<file path="src/rtl/vedic_mac_accumulator.sv">
// vedic_mac_accumulator: pipelined MAC stage that registers operand pairs into an
// external vedic_32x32 multiplier and accumulates the returned products per group.
//
// Ports:
//   clk, rst                 rising-edge clock, asynchronous active-high reset
//   in_valid/in_ready        operand stream handshake (in_ready is combinational)
//   in_a, in_b, in_last      operand pair and end-of-group marker
//   mul_a, mul_b             registered operands driven to the multiplier
//   mul_product              combinational product returned by the multiplier
//   out_valid/out_ready      result handshake
//   out_acc                  group sum of products, mod 2^ACC_W
//   out_count                terms in the group, saturating
//   out_overflow             some addition in the group carried out of ACC_W
module vedic_mac_accumulator #(
    parameter int ACC_W = 72,
    parameter int CNT_W = 16
) (
    input  logic             clk,
    input  logic             rst,
    input  logic             in_valid,
    output logic             in_ready,
    input  logic [31:0]      in_a,
    input  logic [31:0]      in_b,
    input  logic             in_last,
    output logic [31:0]      mul_a,
    output logic [31:0]      mul_b,
    input  logic [63:0]      mul_product,
    output logic             out_valid,
    input  logic             out_ready,
    output logic [ACC_W-1:0] out_acc,
    output logic [CNT_W-1:0] out_count,
    output logic             out_overflow
);
    typedef enum logic [1:0] {IDLE, ACCUM, DONE} state_t;

    state_t           state_q, state_d;
    logic [31:0]      mul_a_q, mul_a_d, mul_b_q, mul_b_d;
    logic             s1_valid_q, s1_valid_d, s1_last_q, s1_last_d;
    logic [ACC_W-1:0] acc_q, acc_d, out_acc_q, out_acc_d;
    logic [CNT_W-1:0] cnt_q, cnt_d, out_count_q, out_count_d;
    logic             ovf_q, ovf_d, out_overflow_q, out_overflow_d;
    logic             out_valid_q, out_valid_d;

    logic             accept, first, ovf_next;
    logic [ACC_W-1:0] acc_base;
    logic [ACC_W:0]   sum;
    logic [CNT_W-1:0] cnt_next;

    // Holding off while a last term sits in stage 1 keeps the next group from
    // starting before the current result has been handed over.
    assign in_ready = !rst && state_q != DONE && !(s1_valid_q && s1_last_q);
    assign accept   = in_valid && in_ready;
    assign first    = state_q == IDLE;
    assign acc_base = first ? '0 : acc_q;
    assign sum      = {1'b0, acc_base} + {{(ACC_W - 63){1'b0}}, mul_product};
    assign cnt_next = first ? CNT_W'(1) : (&cnt_q ? cnt_q : cnt_q + CNT_W'(1));
    assign ovf_next = (!first && ovf_q) || sum[ACC_W];

    always_comb begin
        state_d        = state_q;
        mul_a_d        = accept ? in_a : mul_a_q;
        mul_b_d        = accept ? in_b : mul_b_q;
        s1_valid_d     = accept;
        s1_last_d      = accept && in_last;
        acc_d          = acc_q;
        cnt_d          = cnt_q;
        ovf_d          = ovf_q;
        out_acc_d      = out_acc_q;
        out_count_d    = out_count_q;
        out_overflow_d = out_overflow_q;
        out_valid_d    = out_valid_q;
        if (s1_valid_q && s1_last_q) begin
            out_acc_d      = sum[ACC_W-1:0];
            out_count_d    = cnt_next;
            out_overflow_d = ovf_next;
            out_valid_d    = 1'b1;
            state_d        = DONE;
            acc_d          = '0;
            cnt_d          = '0;
            ovf_d          = 1'b0;
        end else if (s1_valid_q) begin
            acc_d   = sum[ACC_W-1:0];
            cnt_d   = cnt_next;
            ovf_d   = ovf_next;
            state_d = ACCUM;
        end
        if (out_valid_q && out_ready) begin
            out_valid_d = 1'b0;
            state_d     = IDLE;
        end
    end

    always_ff @(posedge clk or posedge rst) begin
        if (rst) begin
            state_q        <= IDLE;
            mul_a_q        <= '0;
            mul_b_q        <= '0;
            s1_valid_q     <= 1'b0;
            s1_last_q      <= 1'b0;
            acc_q          <= '0;
            cnt_q          <= '0;
            ovf_q          <= 1'b0;
            out_acc_q      <= '0;
            out_count_q    <= '0;
            out_overflow_q <= 1'b0;
            out_valid_q    <= 1'b0;
        end else begin
            state_q        <= state_d;
            mul_a_q        <= mul_a_d;
            mul_b_q        <= mul_b_d;
            s1_valid_q     <= s1_valid_d;
            s1_last_q      <= s1_last_d;
            acc_q          <= acc_d;
            cnt_q          <= cnt_d;
            ovf_q          <= ovf_d;
            out_acc_q      <= out_acc_d;
            out_count_q    <= out_count_d;
            out_overflow_q <= out_overflow_d;
            out_valid_q    <= out_valid_d;
        end
    end

    assign mul_a        = mul_a_q;
    assign mul_b        = mul_b_q;
    assign out_valid    = out_valid_q;
    assign out_acc      = out_acc_q;
    assign out_count    = out_count_q;
    assign out_overflow = out_overflow_q;
endmodule

</file>
<file path="config.mk">
export PLATFORM = asap7
export DESIGN_NAME = vedic_mac_accumulator
export DESIGN_NICKNAME = d
export VERILOG_FILES = /design/src/rtl/vedic_mac_accumulator.sv
export SDC_FILE = /design/constraint.sdc
export NUM_CORES = 1
export LEC_CHECK = 0
export ABC_AREA = 1
export BUFFER_PORTS_ARGS = -buffer_cell BUFx2_ASAP7_75t_R
export CAP_MARGIN = 20
export CORE_ASPECT_RATIO = 1.75
export CORE_UTILIZATION = 40
export CORNER = BC
export DETAILED_ROUTE_END_ITERATION = 10
export HOLD_SLACK_MARGIN = 10.0
export SETUP_SLACK_MARGIN = 5.0
export SYNTH_ARGS = -nofsm -noshare
export SYNTH_HDL_FRONTEND = slang
export SYNTH_SLANG_ARGS = --single-unit
</file>
<file path="constraint.sdc">
# times in ps, capacitances in fF
create_clock -name clk -period 745 [get_ports clk]
set_clock_uncertainty 5 [all_clocks]
set_input_delay 37.25 -clock clk [delete_from_list [all_inputs] [get_ports clk]]
set_output_delay 37.25 -clock clk [all_outputs]
set_load 0.5 [all_outputs]
</file>
<file path="asap7_excerpts/config.mk">
# Excerpt of asap7/config.mk
# The design's config.mk overrides what is set with ?=.
export DONT_USE_CELLS          = *x1p*_ASAP7* *xp*_ASAP7*
export DONT_USE_CELLS          += SDF* ICG*
export PLACE_DENSITY ?= 0.60
export MIN_ROUTING_LAYER       ?= M2
export MIN_CLK_ROUTING_LAYER   ?= M4
export MAX_ROUTING_LAYER       ?= M7
</file>
<file path="asap7_excerpts/tech.lef">
# Excerpt of asap7/lef/asap7_tech_1x_201209.lef
LAYER M1
  TYPE ROUTING ;
  DIRECTION VERTICAL ;
  PITCH 0.036 ;
  WIDTH 0.018 ;
END M1
LAYER M2
  TYPE ROUTING ;
  DIRECTION HORIZONTAL ;
  WIDTH 0.018 ;
  PITCH 0.045 0.036 ;
END M2
LAYER M3
  TYPE ROUTING ;
  DIRECTION VERTICAL ;
  PITCH 0.036 ;
  WIDTH 0.018 ;
END M3
LAYER M4
  TYPE ROUTING ;
  DIRECTION HORIZONTAL ;
  PITCH 0.048 ;
  WIDTH 0.024 ;
END M4
LAYER M5
  TYPE ROUTING ;
  DIRECTION VERTICAL ;
  PITCH 0.048 ;
  WIDTH 0.024 ;
END M5
LAYER M6
  TYPE ROUTING ;
  DIRECTION HORIZONTAL ;
  PITCH 0.064 ;
  WIDTH 0.032 ;
END M6
LAYER M7
  TYPE ROUTING ;
  DIRECTION VERTICAL ;
  PITCH 0.064 ;
  WIDTH 0.032 ;
  TYPE ROUTING ;
  DIRECTION VERTICAL ;
END M7
# Excerpt of asap7/lef/asap7sc7p5t_28_R_1x_220121a.lef
SITE asap7sc7p5t
  CLASS CORE ;
  SIZE 0.054 BY 0.270 ;
END asap7sc7p5t
</file>
<file path="asap7_excerpts/setRC.tcl">
# Excerpt of asap7/setRC.tcl
# kohm/um and fF/um, for estimates until the routed wires are extracted.
set_layer_rc -layer M2 -resistance 4.62311E-02 -capacitance 1.84542E-01
set_layer_rc -layer M3 -resistance 3.63251E-02 -capacitance 1.53955E-01
set_layer_rc -layer M4 -resistance 2.03083E-02 -capacitance 1.89434E-01
set_layer_rc -layer M5 -resistance 1.93005E-02 -capacitance 1.71593E-01
set_layer_rc -layer M6 -resistance 1.18619E-02 -capacitance 1.76146E-01
set_layer_rc -layer M7 -resistance 1.25311E-02 -capacitance 1.47030E-01
set_wire_rc -signal -resistance 3.23151E-02 -capacitance 1.73323E-01
set_wire_rc -clock -resistance 5.13971E-02 -capacitance 1.44549E-01
</file>
<file path="asap7_excerpts/cells.lib">
/* Excerpt of the cell library that the flow read, with its values unchanged. It holds, for a
   selection of cell families, the type with the most total area after synthesis of run 1. It also
   covers part of the worst setup path after synthesis of run 1. Delay tables are given for some
   arcs of that path. Units and nominal conditions, the same in each file, are given once. Other
   cells, attributes and tables are omitted. */
/* asap7/lib/NLDM/asap7sc7p5t_AO_RVT_FF_nldm_211120.lib.gz */
library (asap7sc7p5t_AO_RVT_FF_nldm_211120) {
  delay_model : table_lookup;
  capacitive_load_unit (1,ff);
  leakage_power_unit : "1pW";
  time_unit : "1ps";
  voltage_unit : "1V";
  nom_temperature : 0;
  nom_voltage : 0.77;
  operating_conditions (PVT_0P77V_0C) {
    process : 1;
    temperature : 0;
    voltage : 0.77;
  }
  lu_table_template (delay_template_7x7_x1) {
    variable_1 : input_net_transition;
    variable_2 : total_output_net_capacitance;
  }
  cell (AO21x1_ASAP7_75t_R) {
    area : 0.08748;
    pin (Y) {
      direction : output;
      function : "(A1 * A2) + (B)";
      timing () {
        related_pin : "A2";
        timing_sense : positive_unate;
        timing_type : combinational;
        cell_rise (delay_template_7x7_x1) {
          index_1 ("5, 10, 20, 40, 80, 160, 320");
          index_2 ("0.72, 1.44, 2.88, 5.76, 11.52, 23.04, 46.08");
          values ( \
            "12.3905, 14.6609, 18.7278, 26.4243, 41.5564, 71.7318, 132", \
            "13.773, 16.0403, 20.1113, 27.8128, 42.9539, 73.1253, 133.401", \
            "15.9433, 18.2661, 22.3658, 30.0145, 45.1426, 75.31, 135.583", \
            "18.6427, 20.9522, 25.113, 32.9493, 48.1292, 78.3025, 138.572", \
            "22.2918, 24.644, 28.7704, 36.5386, 51.8416, 82.3442, 142.557", \
            "26.7957, 29.3292, 33.5759, 41.3537, 56.4963, 86.8103, 147.537", \
            "31.6977, 34.6586, 39.2014, 47.1008, 62.3716, 92.7601, 153.257" \
          );
        }
      }
    }
    pin (A1) {
      direction : input;
      capacitance : 0.620008;
    }
    pin (A2) {
      direction : input;
      capacitance : 0.634173;
    }
    pin (B) {
      direction : input;
      capacitance : 0.634463;
    }
  }
  cell (AOI21x1_ASAP7_75t_R) {
    area : 0.11664;
    leakage_power () {
      value : 80.7926;
    }
    pin (Y) {
      direction : output;
      function : "(!A1 * !B) + (!A2 * !B)";
    }
    pin (A1) {
      direction : input;
      capacitance : 1.23979;
    }
    pin (A2) {
      direction : input;
      capacitance : 1.08977;
    }
    pin (B) {
      direction : input;
      capacitance : 1.24162;
    }
  }
}
/* asap7/lib/NLDM/asap7sc7p5t_INVBUF_RVT_FF_nldm_220122.lib.gz */
library (asap7sc7p5t_INVBUF_RVT_FF_nldm_211120) {
  lu_table_template (delay_template_7x7_x1) {
    variable_1 : input_net_transition;
    variable_2 : total_output_net_capacitance;
  }
  cell (INVx1_ASAP7_75t_R) {
    area : 0.04374;
    pin (Y) {
      direction : output;
      function : "!A";
      timing () {
        related_pin : "A";
        timing_sense : negative_unate;
        timing_type : combinational;
        cell_fall (delay_template_7x7_x1) {
          index_1 ("5, 10, 20, 40, 80, 160, 320");
          index_2 ("0.72, 1.44, 2.88, 5.76, 11.52, 23.04, 46.08");
          values ( \
            "4.69356, 6.37879, 9.72935, 16.3992, 29.7051, 56.2699, 109.458", \
            "5.91043, 7.93671, 11.3697, 17.9746, 31.2557, 57.8164, 110.967", \
            "7.4414, 10.1602, 14.3589, 21.2492, 34.4354, 61.0358, 114.182", \
            "9.35102, 13.0167, 18.6943, 27.2499, 40.9069, 67.4718, 120.526", \
            "11.6061, 16.525, 24.021, 35.6269, 53.035, 80.1167, 133.667", \
            "14.0438, 20.6049, 30.6629, 45.8437, 69.4384, 104.651, 159.314", \
            "15.9662, 24.7547, 38.2493, 58.9832, 90.5531, 137.12, 207.424" \
          );
        }
      }
    }
    pin (A) {
      direction : input;
      capacitance : 0.683716;
    }
  }
}
/* asap7/lib/NLDM/asap7sc7p5t_OA_RVT_FF_nldm_211120.lib.gz */
library (asap7sc7p5t_OA_RVT_FF_nldm_211120) {
  cell (OAI21x1_ASAP7_75t_R) {
    area : 0.11664;
    leakage_power () {
      value : 91.5746;
    }
    pin (Y) {
      direction : output;
      function : "(!A1 * !A2) + (!B)";
    }
    pin (A1) {
      direction : input;
      capacitance : 1.23921;
    }
    pin (A2) {
      direction : input;
      capacitance : 1.07892;
    }
    pin (B) {
      direction : input;
      capacitance : 1.37889;
    }
  }
}
/* asap7/lib/NLDM/asap7sc7p5t_SIMPLE_RVT_FF_nldm_211120.lib.gz */
library (asap7sc7p5t_SIMPLE_RVT_FF_nldm_250407) {
  cell (NOR2x1_ASAP7_75t_R) {
    area : 0.08748;
    cell_leakage_power : 45.8729;
    leakage_power () {
      value : 45.8729;
    }
    pin (Y) {
      direction : output;
      function : "(!A * !B)";
    }
    pin (A) {
      direction : input;
      capacitance : 1.08944;
    }
    pin (B) {
      direction : input;
      capacitance : 1.10419;
    }
  }
}
/* asap7/lib/NLDM/asap7sc7p5t_SEQ_RVT_FF_nldm_220123.lib */
library (asap7sc7p5t_SEQ_RVT_FF_nldm_220123) {
  cell (DFFASRHQNx1_ASAP7_75t_R) {
    area : 0.37908;
    leakage_power () {
      value : 190.671;
    }
    pin (QN) {
      direction : output;
      function : "IQN";
    }
    pin (CLK) {
      direction : input;
      capacitance : 0.503152;
    }
    pin (D) {
      direction : input;
      capacitance : 0.623429;
    }
    pin (RESETN) {
      direction : input;
      capacitance : 0.802909;
    }
    pin (SETN) {
      direction : input;
      capacitance : 1.16446;
    }
    ff (IQN,IQNN) {
      clear : "!SETN";
      clocked_on : "CLK";
      next_state : "!D";
      preset : "!RESETN";
    }
  }
}
</file>
# Word-level counts from Yosys, hierarchy flattened

Index checks and enable logic that the tools add are counted.

Register bits: 247
Bits of input ports: 133
Word-level logic and storage cells: 45
Output and inout bits: 155

Eq/ne operators: 1
Multiplexer cells: 14
$add $sub $neg: 2
Reductions and logical operators: 16

Operators by type and width:

| kind                                                             | number |
|---|---|
| 72-bit 2-to-1 mux                                                | 3 |
| 72-bit by 64-bit adder with 73-bit output                        | 1 |
| 16-bit 2-to-1 mux                                                | 4 |
| 16-bit by 1-bit adder with 16-bit output (second input constant) | 1 |
| 16-bit AND reduction                                             | 1 |
| 1-bit logical AND                                                | 7 |
| 2-bit 2-to-1 mux                                                 | 3 |
| 1-bit 2-to-1 mux                                                 | 4 |
| 2-bit nonzero test                                               | 2 |
| 1-bit logical NOT                                                | 3 |
| 3-bit nonzero test                                               | 1 |
| 2-bit logical NOT                                                | 1 |
| 2-bit != test (second input constant)                            | 1 |
| 1-bit logical OR                                                 | 1 |

# Longest topological paths before layout

Gate-level depths: netlist of run 1.

Depth in word-level cells: 6
Gate-level depth with buffers: 18
Mapped depth without buffers: 17

# Worst setup path after synthesis of run 1

No wires, ideal clock.

Path type: input -> register
Start point: input port rst
End point: register mul_a_q[0], in the netlist mul_a[0]
Required time: 725.2 ps
Stages: 6
Path buffers: 1
Arrival time: 787.6 ps
Setup time: 14.8 ps
Path slack: -62.4 ps
Cells stage by stage: INVx1 > OA211x2 > AND2x2 > INVx1 > BUFx2 > AO21x1

Longest elaborated chain between the ends: 4

RTL lines:

| element                        | line | source |
|---|---|---|
| start, declared                | 19   | `input logic rst,` |
| 1-bit logical NOT (no line)    | -    |  |
| 1-bit logical AND (2 in a row) | 51   | `assign in_ready = !rst && state_q != DONE && !(s1_valid_q && s1_last_q);` |
| 1-bit logical AND              | 52   | `assign accept = in_valid && in_ready;` |
| net accept                     | 44   | `logic accept, first, ovf_next;` |
| end signal, assigned           | 109  | `mul_a_q <= mul_a_d;` |
| end, declared                  | 37   | `logic [31:0] mul_a_q, mul_a_d, mul_b_q, mul_b_d;` |

The timed path passes the listed nets, and every way through them passes these cells.
A chain may end at the register's enable or synchronous reset.

# Final worst setup path of run 1

Start point: register state_q[0]
End point: register out_acc_q[38], in the netlist out_acc[38]

Longest elaborated chain between the ends: 3

RTL lines:

| element                                   | line | source |
|---|---|---|
| start, declared                           | 36   | `state_t state_q, state_d;` |
| start signal, assigned                    | 108  | `state_q <= state_d;` |
| 2-bit logical NOT                         | 53   | `assign first = state_q == IDLE;` |
| 72-bit 2-to-1 mux                         | 54   | `assign acc_base = first ? '0 : acc_q;` |
| 72-bit by 64-bit adder with 73-bit output | 55   | `assign sum = {1'b0, acc_base} + {{(ACC_W - 63){1'b0}}, mul_product};` |
| end signal, assigned                      | 116  | `out_acc_q <= out_acc_d;` |
| end, declared                             | 39   | `logic [ACC_W-1:0] acc_q, acc_d, out_acc_q, out_acc_d;` |

No other way between the ends.

# Cells and area after synthesis of run 1, for the excerpt's cell types

Instances and area:

| cell                          | number | total area (µm²) |
|---|---|---|
| DFFASRHQNx1                   | 247    | 93.633 |
| AOI21x1                       | 213    | 24.844 |
| OAI21x1                       | 172    | 20.062 |
| NOR2x1                        | 223    | 19.508 |
| INVx1                         | 383    | 16.752 |
| AO21x1                        | 150    | 13.122 |
| types not in the excerpt (34) | 769    | 88.107 |
| all cells                     | 2157   | 276.029 |

# Worst setup path after synthesis of run 1, arc by arc

No wires, ideal clock.

Path type: input -> register
Input arrival: 37.2 ps

Arcs:

| cell    | pins  | edges      | slew at the input (ps) | fanout | load (fF) | cell delay (ps) | arrival at the output (ps) |
|---|---|---|---|---|---|---|---|
| INVx1   | A->Y  | rise->fall | 0.0                    | 248    | 198.11    | 459.2           | 496.4 |
| OA211x2 | C->Y  | fall->fall | 965.5                  | 4      | 2.28      | 203.5           | 699.9 |
| AND2x2  | A->Y  | fall->fall | 37.2                   | 2      | 1.30      | 24.1            | 724.0 |
| INVx1   | A->Y  | fall->rise | 7.9                    | 10     | 6.00      | 20.1            | 744.2 |
| BUFx2   | A->Y  | rise->rise | 37.2                   | 10     | 6.34      | 27.5            | 771.7 |
| AO21x1  | A2->Y | rise->rise | 22.3                   | 1      | 0.62      | 15.9            | 787.6 |

Arrival time: 787.6 ps
Required time: 725.2 ps
Path slack: -62.4 ps

==> run_results.csv, run 1 <==
group,metric,value,unit
run_status,outcome,"finished, final reports clean",
logic_synthesis,netlist_top_cells_area,"DFFASRHQNx1_ASAP7_75t_R, AOI21x1_ASAP7_75t_R, OAI21x1_ASAP7_75t_R",
routing,num_vias,20900,
logic_synthesis,syn-cell-area,276,µm²
worst_setup_path,arrival_time_of_data_at_the_critical_path_endpoint,624,ps
routing,drt-vias-per-instance,6.72,
timing,final.min_clock_period,581,ps
worst_setup_path,timing.critical_path.fanout_max,47,
global_routing,grt_start_max_net_pins,120,
timing,hold_ws,13.3,ps
clocking,cts_max_level,1,
placement,post_dp_cell_area,310,µm²
logic_synthesis,ys_top_cells_by_count,"INVx1_ASAP7_75t_R, DFFASRHQNx1_ASAP7_75t_R, NOR2x1_ASAP7_75t_R",
routing,detail_route.wirelength,7.49,mm
die,die_w,21.9,µm
logic_synthesis,ys_seq_elements,247,
routing,drt.antenna.violating_nets,0,
final_layout,postLayoutCellArea,330,µm²
placement,post-dp-hpwl,5.85,mm
die,coreArea,685,µm²
timing,portion_of_the_clock_cycle_consumed_by_the_worst_path_in_the_final_layout,78.0,%
logic_synthesis,postSynth.topFlopCell,"DFFASRHQNx1_ASAP7_75t_R",
timing,finalWorstSetupSlack,164,ps
logic_synthesis,synth_warnings,1,
run,max_cap_violations,0,
logic_synthesis,syn_avg_cell_area,0.128,µm²
power,pwr_density_cell,9700,mW/mm²
clocking,cts_tree,"built",
clocking,insertion_delay,66,ps
routing,routed_wire_length_per_instance,2.41,µm
logic_synthesis,synth.yosys.seq_area_share,33.9,%
placement,dp_slack,214,ps
final_layout,n_antenna_cell,0,
final_layout,layout-drive-gt1-share,30.1,%
logic_synthesis,netlist_instances,2157,
timing,finalHoldViolations,0,
final_layout,final_net_count,2983,
clocking,postCtsSetupBuffers,0,
placement,place_congestion,0.597,
global_routing,grt-ovfl-total,0,
final_layout,area_growth_syn_to_layout,19.6,%
worst_setup_path,setup.worst_path.start_class,"flop",
logic_synthesis,synth_area_leader_cell,"DFFASRHQNx1_ASAP7_75t_R",
clocking,cts_resized,0,
routing,detailedRoute.firstIterationViolations,297,
global_routing,grt_first_pass_wirelength,11.3,mm
global_routing,first_global_vias,20200,
logic_synthesis,synth.distinct_cells,40,
hold_path,timing.hold.worst.class,"in2reg",
worst_setup_path,worst_ep_required_time,788,ps
worst_setup_path,cp_slowest_stage_delay,123,ps
clocking,cts.sink_count,247,
timing,tightestPinTransition,269,ps
logic_synthesis,postSynth.asyncResetShare,100,%
worst_setup_path,worst_path_dominant_cell_family,"simple AND/OR/NAND/NOR gates",
timing,setup_repair_after_global_routing_missed_its_margin,"no",
logic_synthesis,yosys.area.top_type_share,33.9,%
die,die-height,36.8,µm
final_layout,utilization,48.2,%
die,num_rows,128,
die,floorplan.initialDensity,40.3,%
timing,final_max_slew_viol_count,0,
power,leakagePower,0.173,µW
die,top_level_ports,288,
clocking,ctsLongestPathBuffers,3,
timing,setup_tns,0,ps
clocking,cts.clk_slew.worst_paths,16,ps
placement,place.port_buffers,287,
final_layout,fillers,3562,
die,design.die.area,803,µm²
worst_setup_path,critical-path-slowest-cell,"DFFASRHQNx1_ASAP7_75t_R",
clocking,numCtsBuffers,14,
routing,post-route-drc-count,0,
worst_setup_path,setup.worst_path.class,"reg2reg",
timing,max_freq,1.72,GHz
logic_synthesis,yosys.cell_count.top_type,"INVx1_ASAP7_75t_R",
power,vdd_drop_max,2.78,mV
routing,drtPass1Iterations,4,
timing,slew_headroom,15.9,%
timing,setup-violations-final,0,
worst_setup_path,cp-end-kind,"flop",
clocking,cts-root-buf,"BUFx8_ASAP7_75t_R",
global_routing,track_usage,11.2,%
worst_setup_path,critPathBufInv,2,
worst_setup_path,crit_path_cell_trace,"NAND2x2 > BUFx6f > NAND3x2 > NAND2x2 > NOR2x1 > AND2x2 > AOI21x1 > OAI21x1 > INVx2 > NAND2x1 > XOR2x2 > AOI21x1",
==> logic make-up after synthesis <==
| kind of cell | synth area share [%] |
|---|---|
| other | 0.0158 |
| buffers and inverters | 9.08 |
| xor gates and xnor gates | 7.10 |
| and+or+nand+nor | 24.4 |
| DFF | 33.9 |
| adders and majority gates | 0.835 |
| AOI/OAI and AO/OA | 24.6 |
==> state kept, by name, indices dropped and copies added, names as in the netlist, 2 cells and up <==
signal     flops
out_count     16
out_acc       72
mul_a         32
mul_b         32
state_q        2
cnt_q         16
acc_q         72
==> placed cells by master, fill, tap and decap left out, types with 12 or more instances in the layout <==
cell	n
BUFx2_ASAP7_75t_R	499
INVx1_ASAP7_75t_R	379
DFFASRHQNx1_ASAP7_75t_R	247
TIEHIx1_ASAP7_75t_R	247
NOR2x1_ASAP7_75t_R	222
AOI21x1_ASAP7_75t_R	213
OAI21x1_ASAP7_75t_R	172
NAND2x1_ASAP7_75t_R	169
AO21x1_ASAP7_75t_R	150
AND3x1_ASAP7_75t_R	111
XOR2x2_ASAP7_75t_R	77
AND2x2_ASAP7_75t_R	48
NOR2x2_ASAP7_75t_R	47
OAI22x1_ASAP7_75t_R	32
XNOR2x2_ASAP7_75t_R	30
NAND2x2_ASAP7_75t_R	29
INVx2_ASAP7_75t_R	26
AO22x1_ASAP7_75t_R	20
OA21x2_ASAP7_75t_R	17
MAJx2_ASAP7_75t_R	16
BUFx16f_ASAP7_75t_R	12
==> what timing repair did <==
item / 4_1_cts / 5_1_grt
hold buffers: 209 / 1
endpoints found under the hold margin: 114 / 1
setup endpoints to repair: 0 / 0
==> through the flow <==
step	power, µW	std cells
final	3200	3111
after global routing	3320	3111
after CTS	3220	3110
after global placement	2810	2879
after detailed placement	2820	2879
after floorplan	2480	2403
==> per-layer routing <==
layer	GRT usage, %	share of wire, %	up-vias	wire [µm]
M1	-	-	7937	-
M2	20.2	30	11700	2260
M3	27.1	57	1080	4270
M4	3.19	8.5	172	640
M5	3.14	4.2	0	318
M6	0	0	0	0
M7	0	0	-	0
==> final timing paths <==
check                                start     endpoint  slack, ps  depth (start not counted)
max                             state_q[0]  out_acc[38]        164                         12
min                        mul_product[56]    acc_q[56]         13                          4
max reg2reg                     state_q[0]  out_acc[38]        164                         12
min reg2reg                      cnt_q[12]    cnt_q[12]         34                          1
max in group asynchronous              rst    acc_q[45]        620                          5
min in group asynchronous              rst    mul_b[26]         22                          5
==> power by group <==
group / switching, µW / internal (µW) / leakage [µW] / total, µW
sequential: 115 / 678 / 0.0280 / 793
combinational: 1230 / 816 / 0.140 / 2040
clock: 180 / 186 / 0.00505 / 367
==> final cells by class <==
class	instances	area, µm²	share of cell area [%]
clock buffers	19	4.93	1.49
inverters	406	18.2	5.51
flip-flops and latches	247	93.6	28.4
repair buffers	507	37.4	11.3
clock inverters	3	0.277	0.0839
well taps	256	7.46	2.26
tie cells	247	10.8	3.27
multi-input cells	1426	157	47.7
==> worst register-to-register path, stage delays in order, from the launching register on <==
cell and delay [ps]:
DFFASRHQNx1_ASAP7_75t_R 123, NAND2x2_ASAP7_75t_R 95, BUFx6f_ASAP7_75t_R 61, NAND3x2_ASAP7_75t_R 106, NAND2x2_ASAP7_75t_R 17, NOR2x1_ASAP7_75t_R 18, AND2x2_ASAP7_75t_R 24, AOI21x1_ASAP7_75t_R 21
OAI21x1_ASAP7_75t_R 23, INVx2_ASAP7_75t_R 14, NAND2x1_ASAP7_75t_R 19, XOR2x2_ASAP7_75t_R 29, AOI21x1_ASAP7_75t_R 9
Note: power is estimated with default switching activity, not from simulation.
==> inputs of run 2 (changes only) <==
--- a/config.mk
+++ b/config.mk
@@ -5,7 +5,7 @@
 export SDC_FILE = /design/constraint.sdc
 export NUM_CORES = 1
 export LEC_CHECK = 0
-export ABC_AREA = 1
+export ABC_AREA = 0
 export BUFFER_PORTS_ARGS = -buffer_cell BUFx2_ASAP7_75t_R
 export CAP_MARGIN = 20
 export CORE_ASPECT_RATIO = 1.75
==> constraint.sdc (replaced) <==
# times in ps, capacitances in fF
create_clock -name clk -period 510 [get_ports clk]
set_clock_uncertainty 5 [all_clocks]
set_input_delay 25.5 -clock clk [delete_from_list [all_inputs] [get_ports clk]]
set_output_delay 25.5 -clock clk [all_outputs]
set_load 0.5 [all_outputs]
==> run_results.csv, run 2 <==
group,metric,value,unit
logic_synthesis,netlist_top_cells_area,"DFFASRHQNx1_ASAP7_75t_R, AO21x1_ASAP7_75t_R, AO22x1_ASAP7_75t_R",
routing,routed_wire_length_per_instance,2.54,µm
worst_setup_path,setup.worst_path.class,"reg2reg",
final_layout,final_net_count,3180,
power,leakagePower,0.189,µW
clocking,cts_max_level,1,
worst_setup_path,critical-path-slowest-cell,"DFFASRHQNx1_ASAP7_75t_R",
logic_synthesis,synth_warnings,1,
worst_setup_path,cp_slowest_stage_delay,44,ps
global_routing,global_route.usage.m3,26.9,%
worst_setup_path,worst_ep_required_time,557,ps
clocking,cts-root-buf,"BUFx8_ASAP7_75t_R",
clocking,postCtsSetupBuffers,0,
final_layout,mostFrequentLayoutCell,"BUFx2_ASAP7_75t_R",
timing,tightestPinTransition,296,ps
global_routing,grt.m2_usage,22.8,%
worst_setup_path,critPathBufInv,2,
hold_path,timing.hold.worst.class,"in2reg",
logic_synthesis,postSynth.asyncResetShare,100,%
placement,place.port_buffers,287,
logic_synthesis,netlist_instances,2306,
timing,setup-violations-final,0,
die,floorplan.initialDensity,40.3,%
logic_synthesis,yosys.cell_count.top_type,"AO21x1_ASAP7_75t_R",
routing,drt-vias-per-instance,7.50,
logic_synthesis,synth.yosys.seq_area_share,32.0,%
timing,final_max_slew_viol_count,0,
logic_synthesis,synthXorXnorAreaFrac,8.29,%
die,die-height,37.8,µm
logic_synthesis,ys_top_cells_by_count,"AO21x1_ASAP7_75t_R, INVx1_ASAP7_75t_R, DFFASRHQNx1_ASAP7_75t_R",
die,coreArea,726,µm²
final_layout,area_growth_syn_to_layout,20.5,%
logic_synthesis,post_synth_fa_ha_maj_area_fraction,1.01,%
final_layout,area_of_the_multi_input_gates,172,µm²
global_routing,grt_start_max_net_pins,123,
final_layout,layout-drive-gt1-share,43.7,%
run_status,outcome,"finished, final reports clean",
final_layout,n_antenna_cell,0,
routing,detail_route.wirelength,8.42,mm
routing,post-route-drc-count,0,
routing,num_vias,24900,
final_layout,finalNonFillerCells,3317,
worst_setup_path,worst_path_dominant_cell_family,"compound AO/OA/AOI/OAI gates",
worst_setup_path,setup.worst_path.start_class,"flop",
final_layout,mostFrequentLayoutCells,"BUFx2_ASAP7_75t_R, AO21x1_ASAP7_75t_R, INVx1_ASAP7_75t_R",
worst_setup_path,timing.critical_path.fanout_max,65,
routing,drtPass1Iterations,4,
final_layout,area.sequential,93.6,µm²
logic_synthesis,syn_avg_cell_area,0.127,µm²
worst_setup_path,reg2reg_slack,76,ps
logic_synthesis,synth.distinct_cells,44,
clocking,cts_resized,0,
global_routing,grt-ovfl-total,0,
routing,detailedRoute.firstIterationViolations,553,
worst_setup_path,arrival_time_of_data_at_the_critical_path_endpoint,481,ps
placement,place_congestion,0.614,
hold_path,worstHoldPathCells,5,
timing,setup_repair_after_global_routing_missed_its_margin,"no",
clocking,insertion_delay,68,ps
timing,slew_headroom,7.42,%
global_routing,first_global_vias,22900,
clocking,ctsLongestPathBuffers,3,
final_layout,fillers,3591,
logic_synthesis,ys_seq_elements,247,
die,design.die.area,847,µm²
die,die_w,22.4,µm
worst_setup_path,crit_path_cell_trace,"BUFx3 > AND2x4 > BUFx3 > AO21x1 > AO32x1 > AO32x1 > AO222x2 > OR2x2 > AO21x1 > AND4x1 > XNOR2x2 > OA21x2",
global_routing,track_usage,11.6,%
logic_synthesis,synth-compound-area-share,32.8,%
power,pwr_density_cell,13900,mW/mm²
logic_synthesis,synth_comb_area_leader,"compound AO/OA/AOI/OAI gates",
logic_synthesis,postSynth.topFlopCell,"DFFASRHQNx1_ASAP7_75t_R",
power,vdd_drop_max,4.17,mV
clocking,numCtsBuffers,15,
worst_setup_path,r2r-start,"state_q[1]",
worst_setup_path,cp-end-kind,"flop",
logic_synthesis,synth_area_leader_cell,"DFFASRHQNx1_ASAP7_75t_R",
worst_setup_path,worstReg2RegEnd,"out_acc[70]",
timing,setup_tns,0,ps
die,top_level_ports,288,
global_routing,grt_first_pass_wirelength,12.6,mm
clocking,cts.clk_slew.worst_paths,15,ps
logic_synthesis,syn-cell-area,292,µm²
die,num_rows,132,
timing,portion_of_the_clock_cycle_consumed_by_the_worst_path_in_the_final_layout,85.2,%
hold_path,min_delay_worst_endpoint,"acc_q[33]",
timing,finalHoldViolations,0,
logic_synthesis,synth-simple-area-share,16.9,%
global_routing,globalRoutem4Util,3.26,%
placement,dp.cells,2934,
timing,max_freq,2.30,GHz
global_routing,grt.busiest_layer,"M3",
clocking,cts.sink_count,247,
hold_path,min-delay-start,"mul_product[33]",
placement,post-dp-hpwl,6.06,mm
timing,final.min_clock_period,434,ps
run,max_cap_violations,0,
routing,drt.antenna.violating_nets,0,
worst_setup_path,rr_worst_depth,12,
logic_synthesis,yosys.area.top_type_share,32.0,%
clocking,cts_tree,"built",
==> run 2: cell count changes after synthesis, sizes merged, moves of 79 or more <==
cell / delta
AOI21: -190
AND2: +119
NOR2: -170
AO21: +148
OAI21: -146
NAND2: -115
INV: -135
BUF: +114
XNOR2: +79
AO22: +117
OA21: +156
==> run 2: where the power goes <==
| group | internal [µW] | switching [µW] | total [µW] |
|---|---|---|---|
| Combinational | 1650 | 1340 | 2990 |
| Sequential | 1040 | 294 | 1330 |
| Clock | 283 | 282 | 565 |
==> run 2: worst max path at each step <==
stage	start	end	slack [ps]	depth (start not counted)
CTS	state_q[1]	out_acc[70]	88	12
finish	state_q[1]	out_acc[70]	76	12
global placement	state_q[1]	out_acc[70]	95	13
detailed placement	state_q[1]	out_acc[70]	92	12
floorplan	rst	mul_a[10]	35	6
global route	state_q[1]	out_acc[70]	77	12
==> run 2: cells by family (layout without fill, tap and decap cells) <==
kind of cell | count (synthesis) | after routing
DFF | 247 | 247
AOI/OAI and AO/OA | 873 | 873
adders and majority gates | 22 | 22
and+or+nand+nor | 550 | 550
xor gates and xnor gates | 151 | 151
other | 1 | 247
buffers and inverters | 462 | 963
==> run 2: timing repair <==
action | in CTS | in global routing
setup endpoints to repair | 0 | 0
hold endpoints to repair | 181 | 2
hold buffers | 356 | 2
==> run 2: cell type report <==
class	instances	share of cell area, %
sequential	247	26.6
clock buffer	19	1.43
multi-input combinational	1596	49.0
timing repair buffer	668	14.1
clock inverter	5	0.253
tie	247	3.07
tap	264	2.19
inverter	271	3.38
==> run 2: worst reg2reg max path, stage delays in order, from the launching register on <==
cell and delay (ps):
DFFASRHQNx1_ASAP7_75t_R 44, BUFx3_ASAP7_75t_R 26, AND2x4_ASAP7_75t_R 43, BUFx3_ASAP7_75t_R 63
AO21x1_ASAP7_75t_R 23, AO32x1_ASAP7_75t_R 33, AO32x1_ASAP7_75t_R 30, AO222x2_ASAP7_75t_R 31
OR2x2_ASAP7_75t_R 17, AO21x1_ASAP7_75t_R 36, AND4x1_ASAP7_75t_R 32, XNOR2x2_ASAP7_75t_R 23
OA21x2_ASAP7_75t_R 14
==> run 2: layer usage <==
metal | vias up | routed length [µm]
M7 | - | 0
M1 | 9247 | -
M2 | 13900 | 2720
M4 | 196 | 797
M6 | 0 | 0
M3 | 1539 | 4620
M5 | 0 | 276
==> run 2: stage by stage <==
step	total power [µW]	worst slack, ps	util, %	area (µm²)	hold WS (ps)
after floorplan	3750	34.6	-	303	19.8
after global placement	4210	94.7	44.1	320	30.5
after detailed placement	4220	91.7	44.1	320	31.3
after CTS	4880	87.5	48.5	352	10.0
after global routing	5050	76.9	48.5	352	10.0
final	4880	75.6	48.5	352	14.5
